$ cat src/rtl/dcr_master.sv
// dcr_master: command-driven register-bus master that runs WRITE, READ,
// POLL and WAIT_IRQ commands and returns one response per command.
// Ports:
//   sys_clk, sys_rst                      clock, async active-high reset
//   cmd_valid/ready/op/addr/wdata/mask    command handshake and fields
//   rsp_valid/ready/rdata/err             response handshake and fields
//   address/write/writedata/readdata      register bus (1-cycle read latency)
//   irq                                   level interrupt from the slave
module dcr_master #(
  parameter int unsigned C_POLL_LIMIT = 16,
  parameter int unsigned C_IRQ_LIMIT  = 1024
) (
  input  logic        sys_clk,
  input  logic        sys_rst,
  input  logic        cmd_valid,
  output logic        cmd_ready,
  input  logic [1:0]  cmd_op,
  input  logic [5:0]  cmd_addr,
  input  logic [31:0] cmd_wdata,
  input  logic [31:0] cmd_mask,
  output logic        rsp_valid,
  input  logic        rsp_ready,
  output logic [31:0] rsp_rdata,
  output logic        rsp_err,
  output logic [5:0]  address,
  output logic        write,
  output logic [31:0] writedata,
  input  logic [31:0] readdata,
  input  logic        irq
);

  localparam logic [2:0] S_IDLE     = 3'd0;
  localparam logic [2:0] S_WR       = 3'd1;
  localparam logic [2:0] S_RD_ADDR  = 3'd2;
  localparam logic [2:0] S_RD_WAIT  = 3'd3;
  localparam logic [2:0] S_IRQ_WAIT = 3'd4;
  localparam logic [2:0] S_RESP     = 3'd5;

  localparam logic [1:0] OP_WRITE = 2'b00;
  localparam logic [1:0] OP_READ  = 2'b01;
  localparam logic [1:0] OP_POLL  = 2'b10;

  // Timeout fires on the attempt that would bring the count to the limit.
  localparam logic [15:0] POLL_LAST = 16'(C_POLL_LIMIT - 1);
  localparam logic [15:0] IRQ_LAST  = 16'(C_IRQ_LIMIT - 1);

  logic [2:0]  state, state_n;
  logic [1:0]  op_q;
  logic [5:0]  addr_q;
  logic [31:0] wdata_q, mask_q;
  logic [15:0] poll_cnt, poll_cnt_n;
  logic [15:0] irq_cnt, irq_cnt_n;
  logic [31:0] rdata_n;
  logic        err_n;
  logic        accept;
  logic [5:0]  bus_addr;
  logic [31:0] bus_wdata;
  logic        bus_addr_st;
  logic        match;

  assign accept = (state == S_IDLE) && cmd_valid && cmd_ready;

  // Outputs are registered from the next state, so on acceptance the
  // bus must see the incoming command fields rather than the latches.
  assign bus_addr  = accept ? cmd_addr  : addr_q;
  assign bus_wdata = accept ? cmd_wdata : wdata_q;
  assign bus_addr_st = (state_n == S_WR) || (state_n == S_RD_ADDR) ||
                       (state_n == S_RD_WAIT);

  assign match = ((readdata ^ wdata_q) & mask_q) == 32'd0;

  always_comb begin
    state_n    = state;
    poll_cnt_n = poll_cnt;
    irq_cnt_n  = irq_cnt;
    rdata_n    = rsp_rdata;
    err_n      = rsp_err;
    case (state)
      S_IDLE: begin
        if (accept) begin
          poll_cnt_n = 16'd0;
          irq_cnt_n  = 16'd0;
          unique case (cmd_op)
            OP_WRITE: state_n = S_WR;
            OP_READ,
            OP_POLL:  state_n = S_RD_ADDR;
            default:  state_n = S_IRQ_WAIT;
          endcase
        end
      end
      S_WR: begin
        state_n = S_RESP;
        rdata_n = 32'd0;
        err_n   = 1'b0;
      end
      S_RD_ADDR: state_n = S_RD_WAIT;
      S_RD_WAIT: begin
        rdata_n = readdata;
        err_n   = 1'b0;
        if (op_q == OP_READ || match) begin
          state_n = S_RESP;
        end else begin
          poll_cnt_n = poll_cnt + 16'd1;
          if (poll_cnt == POLL_LAST) begin
            state_n = S_RESP;
            err_n   = 1'b1;
          end else begin
            state_n = S_RD_ADDR;
          end
        end
      end
      S_IRQ_WAIT: begin
        rdata_n = 32'd0;
        err_n   = 1'b0;
        if (irq) begin
          state_n = S_RESP;
        end else if (irq_cnt == IRQ_LAST) begin
          state_n = S_RESP;
          err_n   = 1'b1;
        end else begin
          irq_cnt_n = irq_cnt + 16'd1;
        end
      end
      S_RESP: begin
        if (rsp_valid && rsp_ready) begin
          state_n = S_IDLE;
          rdata_n = 32'd0;
          err_n   = 1'b0;
        end
      end
      default: state_n = S_IDLE;
    endcase
  end

  always_ff @(posedge sys_clk or posedge sys_rst) begin
    if (sys_rst) begin
      state     <= S_IDLE;
      op_q      <= 2'b00;
      addr_q    <= 6'd0;
      wdata_q   <= 32'd0;
      mask_q    <= 32'd0;
      poll_cnt  <= 16'd0;
      irq_cnt   <= 16'd0;
      cmd_ready <= 1'b0;
      rsp_valid <= 1'b0;
      rsp_rdata <= 32'd0;
      rsp_err   <= 1'b0;
      address   <= 6'd0;
      write     <= 1'b0;
      writedata <= 32'd0;
    end else begin
      state     <= state_n;
      poll_cnt  <= poll_cnt_n;
      irq_cnt   <= irq_cnt_n;
      if (accept) begin
        op_q    <= cmd_op;
        addr_q  <= cmd_addr;
        wdata_q <= cmd_wdata;
        mask_q  <= cmd_mask;
      end
      cmd_ready <= (state_n == S_IDLE);
      rsp_valid <= (state_n == S_RESP);
      rsp_rdata <= rdata_n;
      rsp_err   <= err_n;
      address   <= bus_addr_st ? bus_addr : 6'd0;
      write     <= (state_n == S_WR);
      writedata <= (state_n == S_WR) ? bus_wdata : 32'd0;
    end
  end

endmodule

$ cat config.mk
export PLATFORM = ihp-sg13g2
export DESIGN_NAME = dcr_master
export DESIGN_NICKNAME = d
export VERILOG_FILES = /design/src/rtl/dcr_master.sv
export SDC_FILE = /design/constraint.sdc
export NUM_CORES = 1
export LEC_CHECK = 0
export CAP_MARGIN = 20
export CELL_PAD_IN_SITES_DETAIL_PLACEMENT = 1
export CELL_PAD_IN_SITES_GLOBAL_PLACEMENT = 1
export CORE_MARGIN = 24
export CORE_UTILIZATION = 35
export DETAILED_ROUTE_END_ITERATION = 6
export DONT_BUFFER_PORTS = 1
export HOLD_SLACK_MARGIN = 0.12
export PLACE_DENSITY = 0.61
export SLEW_MARGIN = 20
export SYNTH_ARGS = -nofsm -noshare
export SYNTH_HDL_FRONTEND = slang
export SYNTH_SLANG_ARGS = --single-unit
$ cat constraint.sdc
create_clock -name sys_clk -period 4 [get_ports sys_clk]
set_input_delay 0.2 -clock sys_clk [delete_from_list [all_inputs] [get_ports sys_clk]]
set_output_delay 0.2 -clock sys_clk [all_outputs]
set_load 0.1 [all_outputs]
=== Word level (Yosys, flattened, before mapping) ===
Cells that the tools add are included.
Widths: inputs -> output; s select.

* Bits in writable memories: 0
* Memories: 0
* Output and inout bits: 74
* Bits in read-only memories: 0
* Logic and storage cells: 83
* Register bits: 181
* Latch bits: 0

* $mul: 0
* Bitwise logic cells: 2
* Eq/ne operators: 19
* Shift-type cells: 0
* $lt $le $gt $ge: 0
* Muxes and demuxes: 26
* $add $sub $neg: 2
* Reduce and logical (&&, ||, !) cells: 20
* Div/mod/pow operators: 0

{| class="wikitable"
|+ Operators by type and width
! operator !! number
|-
| $mux 32 || 3
|-
| $pmux 32 s3 || 1
|-
| $mux 16 || 4
|-
| $pmux 16 s2 || 2
|-
| $add 16x1->16 const B || 2
|-
| $and 32x32->32 || 1
|-
| $logic_not 32->1 || 1
|-
| $xor 32x32->32 || 1
|-
| $mux 3 || 6
|-
| $pmux 3 s6 || 1
|-
| $eq 16x10->1 const B || 1
|-
| $eq 16x4->1 const B || 1
|-
| $eq 3x2->1 const B || 4
|-
| $mux 6 || 2
|-
| $ne 2x2->1 const B || 5
|-
| $eq 3x3->1 const B || 3
|-
| $eq 3x1->1 const B || 2
|-
| $logic_not 3->1 || 2
|-
| $pmux 3 s2 || 1
|-
| $mux 1 || 5
|-
| $eq 2x1->1 const B || 2
|-
| $pmux 1 s4 || 1
|-
| $reduce_and 2->1 || 2
|-
| $reduce_and 4->1 || 1
|-
| other kinds (9) || 15
|}

=== Longest topological paths before layout ===
Gate-level depths: netlist of the first run.

* Depth after elaboration: 10
* Gate-level depth with buffers: 9

=== Worst setup path before layout of the first run ===
OpenSTA, ideal clock, no wires.

* Path type: register -> register
* Start: register cmd_ready
* End: register irq_cnt[4]
* Stages on the path, launching flop included: 8
* Arrival: 1.309 ns
* Required time: 3.878 ns
* Slack: 2.569 ns
* Path buffers: 1
* Path through: dfrbpq_1 > nand3b_1 > a21o_1 > buf_1 > a21oi_2 > nand4_1 > xor2_1 > nor2_1

* Word-level cells in the longest chain between the ends: 3

{| class="wikitable"
|+ RTL lines
! what !! RTL line !! source
|-
| from (decl) || 16 || <nowiki>output logic cmd_ready,</nowiki>
|-
| from (signal assigned) || 161 || <nowiki>cmd_ready <= (state_n == S_IDLE);</nowiki>
|-
| $logic_and 1x1->1 || 61 || <nowiki>assign accept = (state == S_IDLE) && cmd_valid && cmd_ready;</nowiki>
|-
| $ne 2x2->1 (no source line) || - ||
|-
| $reduce_and 4->1 (no source line) || - ||
|-
| to (signal assigned) || 154 || <nowiki>irq_cnt <= irq_cnt_n;</nowiki>
|-
| to (decl) || 52 || <nowiki>logic [15:0] irq_cnt, irq_cnt_n;</nowiki>
|}

No other way between the ends.
A chain may end at the register's enable or synchronous reset.

=== Final worst setup path of the first run ===
* Start: register cmd_ready
* End: register writedata[24]

* Word-level cells in the longest chain between the ends: 5

{| class="wikitable"
|+ RTL lines
! what !! RTL line !! source
|-
| $logic_and 1x1->1 * || 61 ||
|-
| $mux 3 || 80 || <nowiki>if (accept) begin</nowiki>
|-
| $pmux 3 s6 || 78 || <nowiki>case (state)</nowiki>
|-
| $eq 3x1->1 || 167 || <nowiki>writedata <= (state_n == S_WR) ? bus_wdata : 32'd0;</nowiki>
|-
| $mux 32 * || 167 ||
|-
| to (signal assigned) || 167 ||
|-
| to (decl) || 27 || <nowiki>output logic [31:0] writedata,</nowiki>
|}

Mark *: on every way between the ends. The rest lies on a longest branch, timed or not.

==> impl_table.tex, run 1 <==
\begin{tabular}{lr}
\hline
Metric & Value \\
\hline
\multicolumn{2}{l}{\textbf{Die}} \\
\quad Number of placement rows & 52 \\
\quad Area of the die & 0.0618 mm\^{}2 \\
\quad Initial core utilization & between 30\% and 40\% \\
\quad Die Y-Extent & 249 um \\
\quad Num ports & 183 \\
\quad Die X & 249 um \\
\quad Tapcell Cnt & 0 \\
\quad Placeable Area & 0.0393 mm\^{}2 \\
\multicolumn{2}{l}{\textbf{Place}} \\
\quad Final RePlAce weighted congestion & 0.588 \\
\quad Placed instance count & 663 \\
\quad Input/output buffers & 0 \\
\quad Estimated wirelength of the detail-placed design & 25600 um \\
\multicolumn{2}{l}{\textbf{STA}} \\
\quad Relative max-transition margin & 79.9\% \\
\quad Final critical-path share of the clock period & 53.9\% \\
\quad Final Hold Viols & 0 \\
\quad Number of max-fanout violations in the final report & 1 \\
\quad Final period demand of the worst path & 2150 ps \\
\quad Actual slew at the worst max-slew pin & about 500 ps \\
\quad Final Max Tran Viols & 0 \\
\quad Peak clock frequency supported by timing & 0.464 GHz \\
\quad Final setup viols & 0 \\
\quad RSZ-0062 raised after global routing & no \\
\quad Setup total negative slack & 0 ps \\
\quad Worst Clk Skew & 17.8 ps \\
\multicolumn{2}{l}{\textbf{Final layout}} \\
\quad Share of final-layout standard cells stronger than drive strength 1 & 6.63\% \\
\quad Area Overhead vs Synth & 24.1\% \\
\quad Final Instance Count excl. Fillers & 830 \\
\quad Register area & a little under 0.009 mm\^{}2 \\
\quad Total number of nets in the final design & 930 \\
\quad Count of inserted antenna diode cells & 0 \\
\quad Fill cell instance count of the final layout & 2460 \\
\quad Multi-input logic area & 0.00461 mm\^{}2 \\
\multicolumn{2}{l}{\textbf{Synth}} \\
\quad Parity-gate share of the synthesized area counting xor and xnor cells & 4.84\% \\
\quad Multiplexer share of the synthesized area & under 10\% \\
\quad Count leader, synth & sg13g2\_dfrbpq\_1 \\
\quad Cell accounting for the most synthesized area & sg13g2\_dfrbpq\_1 \\
\quad Cell area after synthesis & 0.0141 mm\^{}2 \\
\quad Area fraction in and, or, nand and nor cells after synthesis & 11.7\% \\
\quad Average footprint of a synthesized cell & 22.1 um\^{}2 \\
\quad Number of nets produced by synthesis & 747 \\
\quad Commonest cells in the synthesized netlist & sg13g2\_dfrbpq\_1 (181), sg13g2\_mux2\_1 (72), sg13g2\_a22oi\_1 (51), sg13g2\_xor2\_1 (46), sg13g2\_and2\_1 (43) \\
\quad Number of warnings reported in the yosys synthesis log & 1 \\
\quad Dominant combinational cell family by area after synthesis & simple AND/OR/NAND/NOR gates \\
\quad Sequential-to-total area share from yosys stat & approximately 63\% \\
\quad Compound-Gate Fraction of Synth Area & 6.87\% \\
\quad Leading post-synthesis cells by cell area & sg13g2\_dfrbpq\_1 (63\%), sg13g2\_mux2\_1 (9.3\%), sg13g2\_xor2\_1 (4.7\%) \\
\quad Number of register bits inferred by synthesis & 181 \\
\quad Number of distinct standard cells referenced by the synthesized netlist & 31 \\
\quad Gate Count Post-Synth & approximately 640 \\
\quad Top-area cell type share of the netlist area & 63.0\% \\
\quad Post-synth top flop & sg13g2\_dfrbpq\_1 \\
\multicolumn{2}{l}{\textbf{Global routing}} \\
\quad First-pass GRT wire length & 51800 um \\
\quad Number of antenna violations at the first check in global routing & 0 \\
\quad Overall overflow remaining after global route & 0 \\
\quad Largest net degree at the start of global routing & 17 \\
\quad Metal4 Use GR & less than 1\% \\
\quad Global routing Metal3 resource utilization & 11.6\% \\
\quad Number of global-route vias before repair & $\sim$6000 \\
\quad Routing usage on Metal2 & 19.3\% \\
\quad GR peak layer & Metal2 \\
\quad All-layer global routing usage & about 7.5\% \\
\multicolumn{2}{l}{\textbf{Pwr}} \\
\quad Net switching share of the total power & 20.4\% \\
\quad Share of power burned in the clock network & 32.8\% \\
\quad Comb pwr share & around 13\% \\
\quad Sequential power share & 54.6\% \\
\quad Sw power & 1.12 mW \\
\quad PD cells & 313 mW/mm\^{}2 \\
\quad Cell internal power dissipation & about 4.3 mW \\
\quad Reported leakage power & 1430 nW \\
\quad Max VDD drop & 11000 uV \\
\multicolumn{2}{l}{\textbf{Clock network}} \\
\quad CTS Sinks & 181 \\
\quad Root Buffer Master & sg13g2\_buf\_8 \\
\quad Htree depth & 5 \\
\quad Clock latency of the later-clocked register in the worst-skew pair & 380 ps \\
\quad CTS clk-pin slew, worst paths & 30 ps \\
\quad TritonCTS clock tree & done \\
\quad Number of buffers inserted by post-CTS setup repair & 0 \\
\quad Largest buffer count on any clock path & 3 \\
\quad TritonCTS buffer count & 49 \\
\multicolumn{2}{l}{\textbf{Critical path}} \\
\quad Worst Setup Path Type & reg2reg \\
\quad Max FO, Critical Path & 8 \\
\quad Startpoint kind of the worst setup timing path & flop \\
\quad Setup crit end kind & flop \\
\quad Reg-to-reg setup timing slack & 1850 ps \\
\quad Capture point of the worst reg-to-reg path & writedata[24] \\
\quad Path depth of the worst reg2reg path & 5 \\
\quad Crit Reg-Reg Startpoint & cmd\_ready \\
\quad Req. time, crit path & around 4300 ps \\
\quad Crit path DAT & around 2400 ps \\
\multicolumn{2}{l}{\textbf{Route}} \\
\quad Drt via density & just under 7 \\
\quad Routed WL per cell & 42.7 um \\
\quad Remaining antenna violation count & 0 \\
\quad Length of the first detailed-routing pass in iterations & 4 \\
\quad 1st-iter DRT viols & 294 \\
\quad Final routed DRC violation total & 0 \\
\quad Via Count & 5596 \\
\quad Drt total wl & 35400 um \\
\multicolumn{2}{l}{\textbf{Worst hold path}} \\
\quad Hold\_sp & cmd\_valid \\
\quad Worst hold path stage count & 2 \\
\quad Worst Hold Path EP & mask\_q[0] \\
\quad Tightest Hold Check Type & in2reg \\
\multicolumn{2}{l}{\textbf{Run status}} \\
\quad Violated checks & fanout limit \\
\quad Status & finished, violations left \\
\multicolumn{2}{l}{\textbf{Job}} \\
\quad Number of violations of the max-capacitance limit & 0 \\
\hline
\end{tabular}
[power groups by stage]
| stage | clock network, mW | registers (mW) | logic, mW |
|---|---|---|---|
| after floorplan | 0 | 2.98 | 0.454 |
| after global placement | 0 | 3.00 | 0.586 |
| after detailed placement | 0 | 3.00 | 0.604 |
| after CTS | 1.80 | 2.98 | 0.685 |
| after global routing | 1.89 | 3.00 | 0.757 |
| final | 1.79 | 2.98 | 0.686 |
[cells by family after synthesis]
kind of cell	after synthesis
and+or+nand+nor	165
buffers and inverters	79
DFF	181
xor gates and xnor gates	47
muxes	72
AOI/OAI and AO/OA	94
[flip-flops by register name, summed over array words and instances, names as in the netlist]
register   count
writedata     32
write          1
address        6
rsp_rdata     32
mask_q        32
op_q           2
irq_cnt       16
rsp_valid      1
wdata_q       32
state          3
addr_q         6
rsp_err        1
cmd_ready      1
poll_cnt      16
[critical path, stage by stage (launching register included)]
cell	delay, ps
sg13g2_dfrbpq_1	500
sg13g2_nand4_1	400
sg13g2_nor3_1	500
sg13g2_buf_1	270
sg13g2_buf_1	230
sg13g2_and2_1	140
[what timing repair did]
action / in CTS / in global routing
resized for setup: 0 / 0
setup endpoints to repair: 0 / 0
hold endpoints to repair: 151 / 0
hold buffers: 107 / 0
[area by class of cell]
type	instances	share of cell area (%)
clock buffers	49	8.61
multi-input cells	378	26.4
flip-flops and latches	181	50.7
clock inverters	11	0.343
repair buffers	175	12.8
inverters	36	1.12
[layout by cell type, fill, tap and decap left out, types with 2 or more instances in the layout]
master                count
sg13g2_a21oi_1           15
sg13g2_a21o_1             2
sg13g2_nand3_1           13
sg13g2_o21ai_1           23
sg13g2_mux2_1            72
sg13g2_or2_1              3
sg13g2_or4_1              7
sg13g2_and3_1             2
sg13g2_and4_1            10
sg13g2_or3_1             13
sg13g2_nand2b_1           7
sg13g2_nand2_1           15
sg13g2_buf_16            16
sg13g2_xor2_1            46
sg13g2_nand4_1           18
sg13g2_dfrbpq_1         181
sg13g2_nand3b_1           3
sg13g2_a21oi_2            3
sg13g2_nor2_1            17
sg13g2_buf_1             67
sg13g2_nor3_1             4
sg13g2_dlygate4sd3_1    107
sg13g2_nor4_1             6
sg13g2_and2_1            43
sg13g2_inv_1             47
sg13g2_buf_8             33
sg13g2_a22oi_1           51
sg13g2_nor2b_1            2
[stage by stage]
| stage | hold slack, ps | power (mW) | setup slack (ps) | util, % | cell area [um^2] |
|---|---|---|---|---|---|
| floorplan | 290 | 3.44 | 519 | - | 14100 |
| global placement | 309 | 3.58 | 1880 | 36.0 | 14200 |
| detailed placement | 310 | 3.61 | 1760 | 36.0 | 14200 |
| CTS | 159 | 5.47 | 1740 | 44.4 | 17500 |
| global route | 183 | 5.65 | 1520 | 44.4 | 17500 |
| finish | 173 | 5.46 | 1850 | 44.4 | 17500 |
[worst max path at each step]
stage	start	endpoint	slack (ps)
floorplan	sys_rst	addr_q[0]	520
global placement	cmd_ready	writedata[7]	1880
detailed placement	cmd_ready	writedata[24]	1760
CTS	cmd_ready	writedata[24]	1740
global route	cmd_ready	writedata[30]	1520
finish	cmd_ready	writedata[24]	1850
[per-layer routing]
metal,share of wire [%],wire [um],vias up
Metal4,0.93,330,0
Metal5,0,0,-
Metal3,43,15400,68
Metal1,-,-,2758
Metal2,56,19700,2770
Power figures use the tool's default switching activity.
==> run 2, diff against run 1 <==
==> constraint.sdc (replaced) <==
create_clock -name sys_clk -period 2.23 [get_ports sys_clk]
set_input_delay 0.1115 -clock sys_clk [delete_from_list [all_inputs] [get_ports sys_clk]]
set_output_delay 0.1115 -clock sys_clk [all_outputs]
set_load 0.1 [all_outputs]
==> run 2 against run 1 <==
Compared with the run above:
- the run still ends with fanout limit unresolved
- cell count up 2.3%
- combinational power increased by 94%
- global-route usage barely moved
- highest routed layer is now Metal5
==> impl_table.tex, run 2 (same netlist as run 1, synthesis figures left out) <==
\begin{tabular}{lr}
\hline
Metric & Value \\
\hline
\multicolumn{2}{l}{\textbf{Global routing}} \\
\quad Global routing Metal3 resource utilization & 12.1\% (+0.44 points) \\
\quad GR peak layer & Metal2 \\
\quad Number of antenna violations at the first check in global routing & 0 (unchanged) \\
\quad Number of global-route vias before repair & 6219 (+0.78\%) \\
\quad First-pass GRT wire length & 52200 um (+0.78\%) \\
\quad Overall overflow remaining after global route & 0 (unchanged) \\
\quad All-layer global routing usage & 7.60\% (+0.050 points) \\
\quad Metal4 Use GR & 0.0421\% (-0.014 points) \\
\quad Largest net degree at the start of global routing & 17 (unchanged) \\
\quad Routing usage on Metal2 & 19.0\% (-0.32 points) \\
\multicolumn{2}{l}{\textbf{STA}} \\
\quad RSZ-0062 raised after global routing & no \\
\quad Final Max Tran Viols & 0 (unchanged) \\
\quad Number of max-fanout violations in the final report & 1 (unchanged) \\
\quad Final Hold Viols & 0 (unchanged) \\
\quad Worst Clk Skew & 7.74 ps (-10.0 ps) \\
\quad Final setup viols & 0 (unchanged) \\
\quad Peak clock frequency supported by timing & 0.543 GHz (+17\%) \\
\quad Setup total negative slack & 0 ps (unchanged) \\
\quad Final critical-path share of the clock period & 82.6\% (+29 points) \\
\quad Final period demand of the worst path & 1840 ps (-313 ps) \\
\quad Actual slew at the worst max-slew pin & 486 ps (-17.2 ps) \\
\quad Relative max-transition margin & 80.6\% (+0.69 points) \\
\multicolumn{2}{l}{\textbf{Die}} \\
\quad Die X & 249 um (unchanged) \\
\quad Tapcell Cnt & 0 (unchanged) \\
\quad Number of placement rows & 52 (unchanged) \\
\quad Initial core utilization & 35.8\% (unchanged) \\
\quad Area of the die & 0.0618 mm\^{}2 (unchanged) \\
\quad Die Y-Extent & 249 um (unchanged) \\
\quad Num ports & 183 (unchanged) \\
\quad Placeable Area & 0.0393 mm\^{}2 (unchanged) \\
\multicolumn{2}{l}{\textbf{Run status}} \\
\quad Status & finished, violations left \\
\quad Violated checks & fanout limit \\
\multicolumn{2}{l}{\textbf{Final layout}} \\
\quad Most common cell after layout, fill and taps aside & sg13g2\_dfrbpq\_1 \\
\quad Register area & 0.00887 mm\^{}2 (unchanged) \\
\quad Multi-input logic area & 0.00461 mm\^{}2 (unchanged) \\
\quad Total number of nets in the final design & 949 (+2.0\%) \\
\quad Count of inserted antenna diode cells & 0 (unchanged) \\
\quad Share of final-layout standard cells stronger than drive strength 1 & 7.07\% (+0.44 points) \\
\quad Area Overhead vs Synth & 25.2\% \\
\quad Fill cell instance count of the final layout & 2422 (-1.5\%) \\
\quad Utilization of the core after routing & 44.8\% (+0.41 points) \\
\quad Leading cell types in the layout, fill and taps excluded & sg13g2\_dfrbpq\_1 (181), sg13g2\_dlygate4sd3\_1 (107), sg13g2\_buf\_1 (82) \\
\multicolumn{2}{l}{\textbf{Worst hold path}} \\
\quad Worst hold path stage count & 3 (+1) \\
\quad Tightest Hold Check Type & in2reg \\
\quad Worst Hold Path EP & irq\_cnt[10] \\
\quad Hold\_sp & cmd\_valid \\
\multicolumn{2}{l}{\textbf{Clock network}} \\
\quad Htree depth & 5 (unchanged) \\
\quad TritonCTS buffer count & 49 (unchanged) \\
\quad Hold Buf Count CTS & 107 (unchanged) \\
\quad Largest buffer count on any clock path & 3 (unchanged) \\
\quad CTS Sinks & 181 (unchanged) \\
\quad Number of buffers inserted by post-CTS setup repair & 0 (unchanged) \\
\quad Clock latency of the later-clocked register in the worst-skew pair & 370 ps (about the same) \\
\quad Root Buffer Master & sg13g2\_buf\_8 \\
\quad TritonCTS clock tree & done \\
\quad CTS clk-pin slew, worst paths & 30 ps (about the same) \\
\quad Quantity of gates resized following cts & 0 (unchanged) \\
\multicolumn{2}{l}{\textbf{Route}} \\
\quad Drt via density & 6.62 (-1.8\%) \\
\quad Routed WL per cell & 41.9 um (-1.9\%) \\
\quad Length of the first detailed-routing pass in iterations & 4 (unchanged) \\
\quad Remaining antenna violation count & 0 (unchanged) \\
\quad 1st-iter DRT viols & 263 (-11\%) \\
\quad Final routed DRC violation total & 0 (unchanged) \\
\quad Drt total wl & 35600 um (+0.39\%) \\
\quad Via Count & 5620 (+0.43\%) \\
\multicolumn{2}{l}{\textbf{Critical path}} \\
\quad Reg-to-reg setup timing slack & 390 ps (-1460 ps) \\
\quad Crit path DAT & 2080 ps (-330 ps) \\
\quad Startpoint kind of the worst setup timing path & flop \\
\quad Cell mode on critical path & sg13g2\_buf\_1 \\
\quad Delay-heaviest family, CP & simple AND/OR/NAND/NOR gates \\
\quad Ordered list of cells on the worst path & xor2\_1 > a22oi\_1 > nand4\_1 > nor4\_1 > buf\_1 > buf\_1 > or3\_1 > a21oi\_1 \\
\quad Setup crit end kind & flop \\
\quad Capture point of the worst reg-to-reg path & poll\_cnt[7] \\
\quad Cell with the biggest individual delay on the critical path & sg13g2\_nor4\_1 \\
\quad Crit Reg-Reg Startpoint & wdata\_q[3] \\
\quad Number of buffer and inverter stages on the critical path & 2 (unchanged) \\
\quad Path depth of the worst reg2reg path & 8 (+3) \\
\quad Req. time, crit path & 2470 ps (-1780 ps) \\
\quad Max incr delay on CP & 370 ps (-130 ps) \\
\quad Max FO, Critical Path & 8 (unchanged) \\
\quad Worst Setup Path Type & reg2reg \\
\multicolumn{2}{l}{\textbf{Place}} \\
\quad Final RePlAce weighted congestion & 0.573 (-2.6\%) \\
\quad Estimated wirelength of the detail-placed design & 26000 um (+1.2\%) \\
\quad Input/output buffers & 0 (unchanged) \\
\multicolumn{2}{l}{\textbf{Pwr}} \\
\quad Reported leakage power & 1430 nW (-0.17\%) \\
\quad Max VDD drop & 7580 uV (-31\%) \\
\quad PD cells & 558 mW/mm\^{}2 (+78\%) \\
\multicolumn{2}{l}{\textbf{Job}} \\
\quad Number of violations of the max-capacitance limit & 0 (unchanged) \\
\hline
\end{tabular}
run 2: worst register-to-register path, delay by kind of cell (launching register included):
family	cells	stage delay, ps
buf+inv	2	410
flops	1	180
xor+xnor	1	120
simple gates	3	740
compound gates	2	270
run 2: layout make-up:
class                   count  share of cell area (%)
clock inverters            11                   0.339
inverters                  36                    1.12
flip-flops and latches    181                    50.3
multi-input cells         378                    26.1
clock buffers              49                    8.53
repair buffers            194                    13.6
run 2: worst max path at each step:
stage	slack, ps	start	cells past startpoint	end
final	390	wdata_q[3]	8	poll_cnt[7]
after global routing	200	wdata_q[3]	8	poll_cnt[7]
after CTS	310	wdata_q[3]	8	poll_cnt[8]
after detailed placement	370	wdata_q[3]	8	poll_cnt[9]
after global placement	450	wdata_q[3]	8	poll_cnt[8]
after floorplan	350	sys_rst	1	addr_q[0]
run 2: per-layer routing:
metal | part of all wire [%] | routed length [um]
Metal4 | 1.3 | 472
Metal2 | 54 | 19300
Metal5 | 0.025 | 9
Metal3 | 44 | 15800
run 2: power by group:
| part | switching (mW) | total (mW) | internal [mW] |
|---|---|---|---|
| logic | 0.730 | 1.33 | 0.597 |
| registers | 0.219 | 5.30 | 5.08 |
| clock network | 1.06 | 3.21 | 2.14 |
| total | 2.01 | 9.84 | 7.82 |
run 2: per-stage QoR:
step | cells | setup slack, ps | area [um^2] | hold WS [ps] | total power, mW
detailed placement | 682 | 372 | 14300 | 230 | 6.51
floorplan | 638 | 348 | 14100 | 222 | 6.14
global route | 849 | 202 | 17600 | 160 | 10.2
global placement | 682 | 446 | 14300 | 224 | 6.46
finish | 849 | 388 | 17600 | 146 | 9.84
CTS | 849 | 314 | 17600 | 140 | 9.87
